**config.mk**
```make
export PLATFORM = asap7
export DESIGN_NAME = t_pulse_sequencer_flat
export DESIGN_NICKNAME = d
export VERILOG_FILES = /design/src/rtl/t_pulse_sequencer_if.sv /design/src/rtl/t_pulse_sequencer.sv /design/src/flat_wrapper.sv
export SDC_FILE = /design/constraint.sdc
export NUM_CORES = 1
export LEC_CHECK = 0
export BUFFER_PORTS_ARGS = -buffer_cell BUFx2_ASAP7_75t_R
export CAP_MARGIN = 20
export CORE_ASPECT_RATIO = 0.6
export CORE_UTILIZATION = 44
export CORNER = TC
export CTS_BUF_LIST = BUFx4_ASAP7_75t_R BUFx8_ASAP7_75t_R BUFx16f_ASAP7_75t_R
export CTS_CLUSTER_SIZE = 24
export DETAILED_ROUTE_END_ITERATION = 12
export MAX_ROUTING_LAYER = M5
export PLACE_DENSITY = 0.67
export RECOVER_POWER = 100
export SLEW_MARGIN = 40
export SYNTH_ARGS = -nofsm -noshare
export SYNTH_HDL_FRONTEND = slang
export SYNTH_SLANG_ARGS = --single-unit
export TNS_END_PERCENT = 10
```
**constraint.sdc**
```tcl
# times in ps, capacitances in fF
create_clock -name clk -period 763 [get_ports clk]
set_input_delay 76.3 -clock clk [delete_from_list [all_inputs] [get_ports clk]]
set_output_delay 76.3 -clock clk [all_outputs]
set_load 10 [all_outputs]
```
**src/rtl/t_pulse_sequencer_if.sv**
```systemverilog
`default_nettype none
// ----------------------------------------------------------------------------
// t_pulse_sequencer_if : toggle-request handshake between control and sequencer
// Rev 1.0
// ----------------------------------------------------------------------------
interface t_pulse_sequencer_if #(
  parameter int CNT_W = 8,
  parameter int GAP_W = 4
);
  logic             req_valid;
  logic             req_ready;
  logic [CNT_W-1:0] req_count;
  logic [GAP_W-1:0] req_gap;
  logic             abort;

  modport master (
    output req_valid,
    output req_count,
    output req_gap,
    output abort,
    input  req_ready
  );

  modport slave (
    input  req_valid,
    input  req_count,
    input  req_gap,
    input  abort,
    output req_ready
  );
endinterface
`default_nettype wire

```
**src/rtl/t_pulse_sequencer.sv**
```systemverilog
`default_nettype none
// ----------------------------------------------------------------------------
// t_pulse_sequencer : issues N one-cycle T pulses to a TFF and checks Q parity
// Rev 1.0
// ----------------------------------------------------------------------------
module t_pulse_sequencer #(
  parameter int CNT_W = 8,
  parameter int GAP_W = 4
) (
  input  wire                    clk,
  input  wire                    rst_n,
  t_pulse_sequencer_if.slave     req_if,
  input  wire                    q_i,
  output logic                   t_o,
  output logic                   busy_o,
  output logic                   done_o,
  output logic                   mismatch_o,
  output logic [CNT_W-1:0]       pulses_left_o
);

  localparam logic [2:0] S_IDLE   = 3'd0;
  localparam logic [2:0] S_PULSE  = 3'd1;
  localparam logic [2:0] S_GAP    = 3'd2;
  localparam logic [2:0] S_SETTLE = 3'd3;
  localparam logic [2:0] S_DONE   = 3'd4;

  localparam logic [CNT_W-1:0] CNT_ZERO = '0;
  localparam logic [CNT_W-1:0] CNT_ONE  = CNT_W'(1);
  localparam logic [GAP_W-1:0] GAP_ZERO = '0;
  localparam logic [GAP_W-1:0] GAP_ONE  = GAP_W'(1);

  logic [2:0]       state_q,       state_d;
  logic [CNT_W-1:0] pulses_left_q, pulses_left_d;
  logic [GAP_W-1:0] gap_q,         gap_d;
  logic [GAP_W-1:0] gap_cnt_q,     gap_cnt_d;
  logic             start_q,       start_d;
  logic             parity_q,      parity_d;
  logic             mismatch_q,    mismatch_d;

  logic [CNT_W-1:0] pulses_dec;
  logic             q_expected;

  assign pulses_dec = pulses_left_q - CNT_ONE;
  assign q_expected = start_q ^ parity_q;

  always_comb begin
    state_d       = state_q;
    pulses_left_d = pulses_left_q;
    gap_d         = gap_q;
    gap_cnt_d     = gap_cnt_q;
    start_d       = start_q;
    parity_d      = parity_q;
    mismatch_d    = mismatch_q;

    case (state_q)
      S_IDLE: begin
        if (req_if.req_valid) begin
          gap_d      = req_if.req_gap;
          start_d    = q_i;
          parity_d   = req_if.req_count[0];
          mismatch_d = 1'b0;
          if (req_if.req_count == CNT_ZERO) begin
            pulses_left_d = CNT_ZERO;
            state_d       = S_DONE;
          end else begin
            pulses_left_d = req_if.req_count;
            state_d       = S_PULSE;
          end
        end
      end

      S_PULSE: begin
        // abort outranks the decrement so pulses_left reads zero in DONE
        if (req_if.abort) begin
          pulses_left_d = CNT_ZERO;
          state_d       = S_DONE;
        end else begin
          pulses_left_d = pulses_dec;
          if (pulses_dec == CNT_ZERO) begin
            state_d = S_SETTLE;
          end else if (gap_q == GAP_ZERO) begin
            state_d = S_PULSE;
          end else begin
            gap_cnt_d = gap_q;
            state_d   = S_GAP;
          end
        end
      end

      S_GAP: begin
        if (req_if.abort) begin
          pulses_left_d = CNT_ZERO;
          state_d       = S_DONE;
        end else begin
          gap_cnt_d = gap_cnt_q - GAP_ONE;
          if (gap_cnt_q == GAP_ONE) begin
            state_d = S_PULSE;
          end
        end
      end

      S_SETTLE: begin
        mismatch_d = (q_i != q_expected);
        state_d    = S_DONE;
      end

      S_DONE: begin
        state_d = S_IDLE;
      end

      default: begin
        state_d = S_IDLE;
      end
    endcase
  end

  always_ff @(posedge clk or negedge rst_n) begin
    if (!rst_n) begin
      state_q       <= S_IDLE;
      pulses_left_q <= CNT_ZERO;
      gap_q         <= GAP_ZERO;
      gap_cnt_q     <= GAP_ZERO;
      start_q       <= 1'b0;
      parity_q      <= 1'b0;
      mismatch_q    <= 1'b0;
    end else begin
      state_q       <= state_d;
      pulses_left_q <= pulses_left_d;
      gap_q         <= gap_d;
      gap_cnt_q     <= gap_cnt_d;
      start_q       <= start_d;
      parity_q      <= parity_d;
      mismatch_q    <= mismatch_d;
    end
  end

  // Outputs decode straight from flops so T drops the instant reset asserts
  assign t_o              = (state_q == S_PULSE);
  assign busy_o           = (state_q != S_IDLE);
  assign done_o           = (state_q == S_DONE);
  assign req_if.req_ready = (state_q == S_IDLE);
  assign mismatch_o       = mismatch_q;
  assign pulses_left_o    = pulses_left_q;

endmodule
`default_nettype wire

```
**src/flat_wrapper.sv**
```systemverilog
// flat-port wrapper written by rule: the top's interface ports become plain ports
module t_pulse_sequencer_flat 
#(
  parameter int CNT_W = 8,
  parameter int GAP_W = 4
)
  (clk, rst_n, q_i, t_o, busy_o, done_o, mismatch_o, pulses_left_o, req_if_req_valid, req_if_req_count, req_if_req_gap, req_if_abort, req_if_req_ready);
  t_pulse_sequencer_if #(.CNT_W(CNT_W), .GAP_W(GAP_W)) req_if_i ();
  input  wire clk;
  input  wire rst_n;
  input  wire q_i;
  output logic t_o;
  output logic busy_o;
  output logic done_o;
  output logic mismatch_o;
  output logic [CNT_W-1:0] pulses_left_o;
  input wire logic [$bits(req_if_i.req_valid)-1:0] req_if_req_valid;
  input wire logic [$bits(req_if_i.req_count)-1:0] req_if_req_count;
  input wire logic [$bits(req_if_i.req_gap)-1:0] req_if_req_gap;
  input wire logic [$bits(req_if_i.abort)-1:0] req_if_abort;
  output wire logic [$bits(req_if_i.req_ready)-1:0] req_if_req_ready;
  assign req_if_i.req_valid = req_if_req_valid;
  assign req_if_i.req_count = req_if_req_count;
  assign req_if_i.req_gap = req_if_req_gap;
  assign req_if_i.abort = req_if_abort;
  assign req_if_req_ready = req_if_i.req_ready;
  t_pulse_sequencer #(.CNT_W(CNT_W), .GAP_W(GAP_W)) u_core (.clk(clk), .rst_n(rst_n), .req_if(req_if_i), .q_i(q_i), .t_o(t_o), .busy_o(busy_o), .done_o(done_o), .mismatch_o(mismatch_o), .pulses_left_o(pulses_left_o));
endmodule
```
==> flow_metrics.tcl, run 1 <==
set metrics [dict create \
    ctsHtreeMaxLevel 1 \
    cts_root_buf "BUFx4" \
    rsz0062_at_grt "no" \
    post-dp-hpwl_um 357.2 \
    grt-ovfl-total 0 \
    outcome "complete, no violations" \
    crit_fanout 11 \
    fmax_ghz 2.760 \
    ys_ff_latch 22 \
    synth_top_area_cell "DFFASRHQNx1" \
    clock-sinks 22 \
    end_kind "primary output" \
    antenna_cells 0 \
    cts_hold_buf 0 \
    vias 1712 \
    p_per_area_nw_per_um2 10810 \
    worst_hold_path_type "input pin to async pin" \
    yosysWarnings 1 \
    routedLengthm2_um 212 \
    finalHoldViolCount 0 \
    syn_area_per_cell_um2 0.1324 \
    synthDistinctLibCells 38 \
    syn_area_um2 22.12 \
    clk_latency_ps 53 \
    cts-buffers-inserted 3 \
    avgViaCountPerCell 6.821 \
    m4_length_um 43 \
    wirelength_um 458 \
    maxCapViolations 0 \
    gp_congestion 0.6066 \
    fin_crit_ps 362.4 \
    grt_max_degree 23 \
    drt_iter0_drc 72 \
    yosysTopAreaCellShare_pct 37.71 \
    slew_violations 0 \
    tightestPinTransition_ps 129.6 \
    path_class "register to primary output" \
    fin_skew_ps 2.856 \
    cp_data_required_time_ps 687 \
    synth_cells 167 \
    ctsResizeCount 0 \
    cp.arrival_ps 286 \
    start_util_pct 44.88 \
    track_usage_pct 8.834 \
    portBuffers 29 \
    dieHeight_um 7.492 \
    ant_nets 0 \
    tritoncts "built" \
    core.rowCount 20 \
    dr_wl_m3_um 186 \
    post-cts-setup-buffers 0 \
    clkTransAtPathRegs_ps 24 \
    final_common_cell "BUFx2" \
    utilization_pct 52.31 \
    grt_pass1_vias 1533 \
    layout_common_cells "BUFx2 (29), INVx1 (22), DFFASRHQNx1 (22), TIEHIx1 (22), AO21x1 (17)" \
    fin_crit_sh_pct 47.49 \
    die_area_um2 83.56 \
    core_area_um2 49.28 \
    leakage_uw 0.01645 \
    grt_pass1_wl_um 731 \
    netlist_top_cells_area "DFFASRHQNx1 (38%), AO21x1 (6.7%), OA21x2 (5.1%), INVx1 (4.4%), NOR2x1 (4.4%)" \
    fin_tns_setup_ps 0 \
    wl_per_cell_um 1.825 \
    syn_to_final_growth_pct 16.54 \
    ir_worst_vdd_v 0.003513 \
    fin_nets 229 \
    die_w_um 11.15 \
    route.detailed.drc 0 \
    setup_viol_count_final 0 \
    synth_seq_area_share_pct 37.71 \
    drt_pass1_iterations 3 \
    cp-start-kind "register" \
    cts_buffer_depth 2 \
    pin_count 30 \
    layout-drive-gt1-share_pct 31.28 \
    worst_slew_margin_rel_pct 59.48 \
]
==> area by class of cell <==
| type | count | area, um2 |
|---|---|---|
| Fill cell | 258 | 23.50 |
| Multi-Input combinational cell | 111 | 11.68 |
| Sequential cell | 22 | 8.340 |
| Timing Repair Buffer | 29 | 2.114 |
| Tap cell | 40 | 1.166 |
| Inverter | 23 | 1.035 |
| Tie cell | 22 | 0.9623 |
| Clock buffer | 4 | 0.4811 |
==> cells by family after synthesis <==
| kind of cell | Yosys count | synth area share [%] |
|---|---|---|
| other | 1 | 0.1978 |
| AO/OA/AOI/OAI | 51 | 24.85 |
| flip-flops | 22 | 37.71 |
| AND/OR/NAND/NOR | 57 | 25.77 |
| XOR/XNOR | 3 | 2.241 |
| buffers and inverters | 33 | 9.229 |
==> per-stage QoR <==
stage	area (um2)	hold WS, ps	instances	setup slack [ps]	total power [uW]
floorplan	23.04	55.14	188	491.0	238.0
global placement	25.31	60.49	247	461.6	255.8
detailed placement	25.31	60.26	247	456.0	257.0
CTS	25.79	32.53	251	401.5	279.2
global route	25.78	33.39	251	390.4	288.1
finish	25.78	31.20	251	400.6	278.7
==> report_power, final <==
part           total, uW  leakage, uW  switching (uW)  internal (uW)
Combinational        173       0.0122             103           70.2
Clock               21.8     0.000597            10.3           11.5
Sequential          84.0      0.00370            27.1           56.9
==> Yosys cell counts <==
cell type    number
AND2x2            3
AND3x1            9
AND3x2            1
AND4x1            5
AND4x2            3
AND5x1            1
AND5x2            1
AO21x1           17
AO221x1           1
AO22x1            6
AO22x2            2
AO32x1            6
AOI22x1           1
BUFx2             1
BUFx3             6
BUFx4f            1
BUFx6f            2
DFFASRHQNx1      22
INVx1            22
INVx3             1
NAND2x1           7
NAND2x2           1
NOR2x1           11
NOR3x1            1
OA211x2           2
OA21x2           11
OAI21x1           5
OR2x2             3
OR2x4             1
OR3x1             5
OR4x1             1
OR4x2             2
OR5x1             1
OR5x2             1
TIEHIx1           1
XNOR2x2           1
XOR2x1            1
XOR2x2            1
==> path summary, 6_finish.rpt <==
kind                                               start                                   to  slack [ps]  depth (start not counted)
max in group asynchronous                          rst_n  u_core.pulses_left_o[0]$_DFFE_PN0P_         705                          1
hold / removal                                     rst_n  u_core.pulses_left_o[6]$_DFFE_PN0P_          31                          1
setup reg to reg           u_core.state_q[1]$_DFFE_PN0P_      u_core.gap_cnt_q[1]$_DFFE_PN0P_         451                          5
hold reg to reg            u_core.mismatch_o$_DFFE_PN0P_        u_core.mismatch_o$_DFFE_PN0P_          60                          1
min in group clk                       req_if_req_gap[0]          u_core.gap_q[0]$_DFFE_PN0P_          40                          2
setup / recovery           u_core.state_q[0]$_DFFE_PN0P_                                  t_o         401                          3
==> worst max-delay path: stages (launching register included) <==
cell	delay, ps
DFFASRHQNx1	102
INVx1	39
AND3x1	45
BUFx2	45
==> routing by layer <==
metal / vias up / track usage (%) / share of wire (%)
M2: 921 / 18.85 / 46
M6: 0 / - / 0
M7: - / - / 0
M5: 0 / 1.266 / 3.5
M3: 114 / 10.97 / 41
M4: 21 / 2.384 / 9.4
M1: 656 / - / -
==> sequential cells by signal, indices dropped and copies added, names as in the netlist <==
name	flops
u_core.mismatch_o	1
u_core.parity_q	1
u_core.gap_cnt_q	4
u_core.pulses_left_o	8
u_core.gap_q	4
u_core.start_q	1
u_core.state_q	3
Power figures use the tool's default switching activity.
==> run 2: changes to the inputs <==
PLACE_DENSITY = 0.69   (was 0.67)
clock period = 310 ps   (was 763 ps; I/O delays follow)
==> flow_metrics.tcl, run 2 (synthesis results as in run 1) <==
set metrics [dict create \
    fin_tns_setup_ps 0 \
    post-cts-setup-buffers 0 \
    post-dp-hpwl_um 348.7 \
    wl_per_cell_um 1.739 \
    grt_pass1_wl_um 732 \
    drt_iter0_drc 45 \
    ctsResizeCount 0 \
    ant_nets 0 \
    outcome "complete, no violations" \
    crit_fanout 6 \
    ctsHtreeMaxLevel 1 \
    layout-drive-gt1-share_pct 33.94 \
    worst_slew_margin_rel_pct 69.92 \
    die_w_um 11.15 \
    grt_pass1_vias 1554 \
    cts_root_buf "BUFx4" \
    fin_skew_ps 3.645 \
    fmax_ghz 3.392 \
    antenna_cells 0 \
    final_common_cell "BUFx2" \
    maxCapViolations 0 \
    wirelength_um 454 \
    cts_buffer_depth 2 \
    setup_viol_count_final 0 \
    slew_violations 0 \
    core.rowCount 20 \
    r2r_slack_ps 31 \
    leakage_uw 0.01703 \
    largest_register_ffs 8 \
    rsz0062_at_grt "no" \
    tightestPinTransition_ps 96.26 \
    cp.arrival_ps 264 \
    core_area_um2 49.28 \
    syn_to_final_growth_pct 18.65 \
    die_area_um2 83.56 \
    gp_congestion 0.6147 \
    grt-ovfl-total 0 \
    clock-sinks 22 \
    cp_data_required_time_ps 279 \
    route.detailed.drc 0 \
    pin_count 30 \
    path_class "register to primary output" \
    clkTransAtPathRegs_ps 26 \
    ir_worst_vdd_v 0.008472 \
    fin_nets 239 \
    n_fill_cell 279 \
    layout_common_cells "BUFx2 (38), INVx1 (22), DFFASRHQNx1 (22), TIEHIx1 (22), AO21x1 (17)" \
    worst_hold_path_type "input pin to async pin" \
    finalHoldViolCount 0 \
    clk_latency_ps 54 \
    fin_crit_sh_pct 95.11 \
    cts-buffers-inserted 3 \
    end_kind "primary output" \
    p_per_area_nw_per_um2 26010 \
    holdWs_ps 0.2945 \
    dieHeight_um 7.492 \
    drt_pass1_iterations 4 \
    portBuffers 29 \
    fin_crit_ps 294.9 \
    vias 1784 \
    tritoncts "built" \
    start_util_pct 44.88 \
    cp-start-kind "register" \
    grt_max_degree 23 \
    avgViaCountPerCell 6.835 \
    cts_hold_buf 6 \
    track_usage_pct 8.861 \
]
run 2: cell type report:
type,count,area (um2),area share (%)
sequential,22,8.340,31.78
timing repair buffer,39,2.858,10.89
clock buffer,3,0.3062,1.167
tap,40,1.166,4.444
inverter,23,1.035,3.944
multi-input combinational,111,11.50,43.83
clock inverter,1,0.07290,0.2778
tie,22,0.9623,3.667
run 2: path summary, 6_finish.rpt:
check	start	endpoint	cells after the start
min in group clk	req_if_req_gap[2]	u_core.gap_q[2]$_DFFE_PN0P_	4
max	u_core.state_q[2]$_DFFE_PN0P_	done_o	4
min	rst_n	u_core.pulses_left_o[4]$_DFFE_PN0P_	2
max reg2reg	u_core.state_q[1]$_DFFE_PN0P_	u_core.pulses_left_o[7]$_DFFE_PN0P_	5
min reg2reg	u_core.mismatch_o$_DFFE_PN0P_	u_core.mismatch_o$_DFFE_PN0P_	1
max in group asynchronous	rst_n	u_core.pulses_left_o[3]$_DFFE_PN0P_	2
run 2: critical path, cell delays in order (launching register included):
cell,delay [ps]
DFFASRHQNx1,87
BUFx2,42
INVx1,16
AND3x1,26
BUFx2,38
run 2: through the flow:
| step | utilization, % | setup WS (ps) | total power, uW | std cells | instance area [um2] |
|---|---|---|---|---|---|
| 6_report | 53.25 | 15.15 | 682.7 | 261 | 26.24 |
| 3_5_place_dp | 52.07 | 43.41 | 640.5 | 251 | 25.66 |
| 2_1_floorplan | - | 49.04 | 585.8 | 188 | 23.04 |
| 4_1_cts | 53.73 | 21.08 | 687.4 | 261 | 26.48 |
| 5_1_grt | 53.25 | 6.596 | 707.8 | 261 | 26.24 |
| 3_3_place_gp | 52.07 | 45.67 | 641.3 | 251 | 25.66 |
run 2: power by group:
part	internal, uW	total [uW]	leakage (uW)	switching [uW]
sequential	140	188	0.00370	48.1
combinational	179	448	0.0129	270
clock	19.0	46.2	0.000435	27.2
total	337	683	0.0170	345
run 2: routing by layer:
metal / wire [um] / global-route usage [%] / vias to the layer above
M7: 0 / - / -
M6: 0 / - / 0
M5: 15 / 1.722 / 0
M4: 55 / 2.287 / 22
M3: 178 / 10.49 / 142
M2: 204 / 19.20 / 944
M1: - / - / 676
==> run 3: changes to the inputs <==
PLACE_DENSITY = 0.67   (was 0.69)
clock period = 334 ps   (was 310 ps; I/O delays follow)
==> flow_metrics.tcl, run 3 (synthesis results as in run 1) <==
set metrics [dict create \
    outcome "complete, no violations" \
    avgViaCountPerCell 6.795 \
    ctsHtreeMaxLevel 1 \
    cts_root_buf "BUFx4" \
    post-cts-setup-buffers 0 \
    fin_tns_setup_ps 0 \
    syn_to_final_growth_pct 18.92 \
    layout_common_cells "BUFx2 (35), INVx1 (22), DFFASRHQNx1 (22), TIEHIx1 (22), AO21x1 (17)" \
    max_stage_delay_ps 105 \
    rsz0062_at_grt "no" \
    use_m3_pct 11.35 \
    fin_crit_sh_pct 87.88 \
    tightestPinTransition_ps 108.8 \
    cts_buffer_depth 2 \
    core_area_um2 49.28 \
    cp-start-kind "register" \
    crit_fanout 11 \
    fin_nets 236 \
    slew_violations 0 \
    fin_crit_ps 293.5 \
    pin_count 30 \
    holdWs_ps 4.752 \
    wl_per_cell_um 1.829 \
    dieHeight_um 7.492 \
    vias 1753 \
    setup_viol_count_final 0 \
    layout-drive-gt1-share_pct 33.49 \
    largest_register_ffs 8 \
    post-dp-hpwl_um 363 \
    die_w_um 11.15 \
    die_area_um2 83.56 \
    ant_nets 0 \
    final_area_um2 26.30 \
    grt_pass1_wl_um 762 \
    path_class "register to primary output" \
    grt_max_degree 23 \
    maxCapViolations 0 \
    grt_pass1_vias 1633 \
    cpMaxStageDelayCell "DFFASRHQNx1" \
    busiest_layer "M2" \
    leakage_uw 0.01703 \
    setup_ws_ps 40.49 \
    finalPower_uw 642.0 \
    ir_worst_vdd_v 0.007759 \
    n_fill_cell 269 \
    drt_pass1_iterations 4 \
    gp_congestion 0.6226 \
    pre_cts_ws_ps 56.02 \
    drt_iter0_drc 76 \
    wirelength_um 472 \
    worst_slew_margin_rel_pct 66.00 \
    cp_cell_sequence "AND3x1 -> BUFx2" \
    use_m2_pct 19.42 \
    portBuffers 29 \
    ctsResizeCount 0 \
    grt-ovfl-total 0 \
    clock-sinks 22 \
    multiInputGateArea_um2 11.68 \
    m4_usage_pct 2.774 \
    worst_hold_path_type "input pin to register" \
    cts-buffers-inserted 3 \
    clk_latency_ps 53 \
    route.detailed.drc 0 \
    track_usage_pct 9.252 \
    end_kind "primary output" \
    antenna_cells 0 \
    clkTransAtPathRegs_ps 24 \
    start_util_pct 44.88 \
    p_per_area_nw_per_um2 24410 \
    tritoncts "built" \
    cp_data_required_time_ps 301 \
    finalHoldViolCount 0 \
    final_common_cell "BUFx2" \
    fin_skew_ps 3.126 \
    fmax_ghz 3.407 \
    core.rowCount 20 \
    seq_area_um2 8.340 \
    cp.arrival_ps 260 \
    post_dp_cell_area_um2 25.49 \
]
## run 3: cell count changes in the layout (fill, tap and decap cells not counted)
cell    delta
BUFx8      +1
AND5x1     -1
AND5x2     +1
INVx3      -1
BUFx2      -3
## run 3: power breakdown
| group | leakage, uW | switching [uW] | internal, uW | total, uW |
|---|---|---|---|---|
| registers | 0.00370 | 52.3 | 130 | 182 |
| clock network | 0.000597 | 23.6 | 26.3 | 50.0 |
| logic | 0.0127 | 246 | 163 | 410 |
## run 3: final timing paths
check | from | endpoint | slack, ps | depth (start not counted)
worst max-delay path | u_core.state_q[2]$_DFFE_PN0P_ | t_o | 40 | 2
worst min-delay path | req_if_req_count[0] | u_core.parity_q$_DFFE_PN0P_ | 5 | 2
worst max register to register | u_core.state_q[2]$_DFFE_PN0P_ | u_core.pulses_left_o[7]$_DFFE_PN0P_ | 50 | 4
worst min register to register | u_core.mismatch_o$_DFFE_PN0P_ | u_core.mismatch_o$_DFFE_PN0P_ | 61 | 1
max in group asynchronous | rst_n | u_core.state_q[1]$_DFFE_PN0P_ | 304 | 2
min in group asynchronous | rst_n | u_core.pulses_left_o[7]$_DFFE_PN0P_ | 6 | 2
## run 3: routing by layer
layer  wire (um)  up-vias
M1             -      670
M2           212      935
M3           192      123
M4            50       25
M5            16        0
M6             0        0
M7             0        -
## run 3: area by class of cell
cell class,count,share of cell area [%]
repair buffers,36,10.03
well taps,40,4.435
inverters,23,3.936
multi-input cells,111,44.40
flip-flops and latches,22,31.71
tie cells,22,3.659
clock buffers,4,1.829
## run 3: worst max-delay path, delay by kind of cell (launching register included)
family	cells	cell delay, ps
DFF	1	105
and+or+nand+nor	1	54
buffers and inverters	1	45
## run 3: metrics by stage
step	instances	util (%)
finish	258	53.37
global route	258	53.37
CTS	257	53.28
detailed placement	249	51.72
global placement	249	51.72
floorplan	188	-
## run 3: repair_timing
item	in CTS	in global routing
setup endpoints to repair	0	0
hold buffers	4	1
endpoints found under the hold margin	25	1
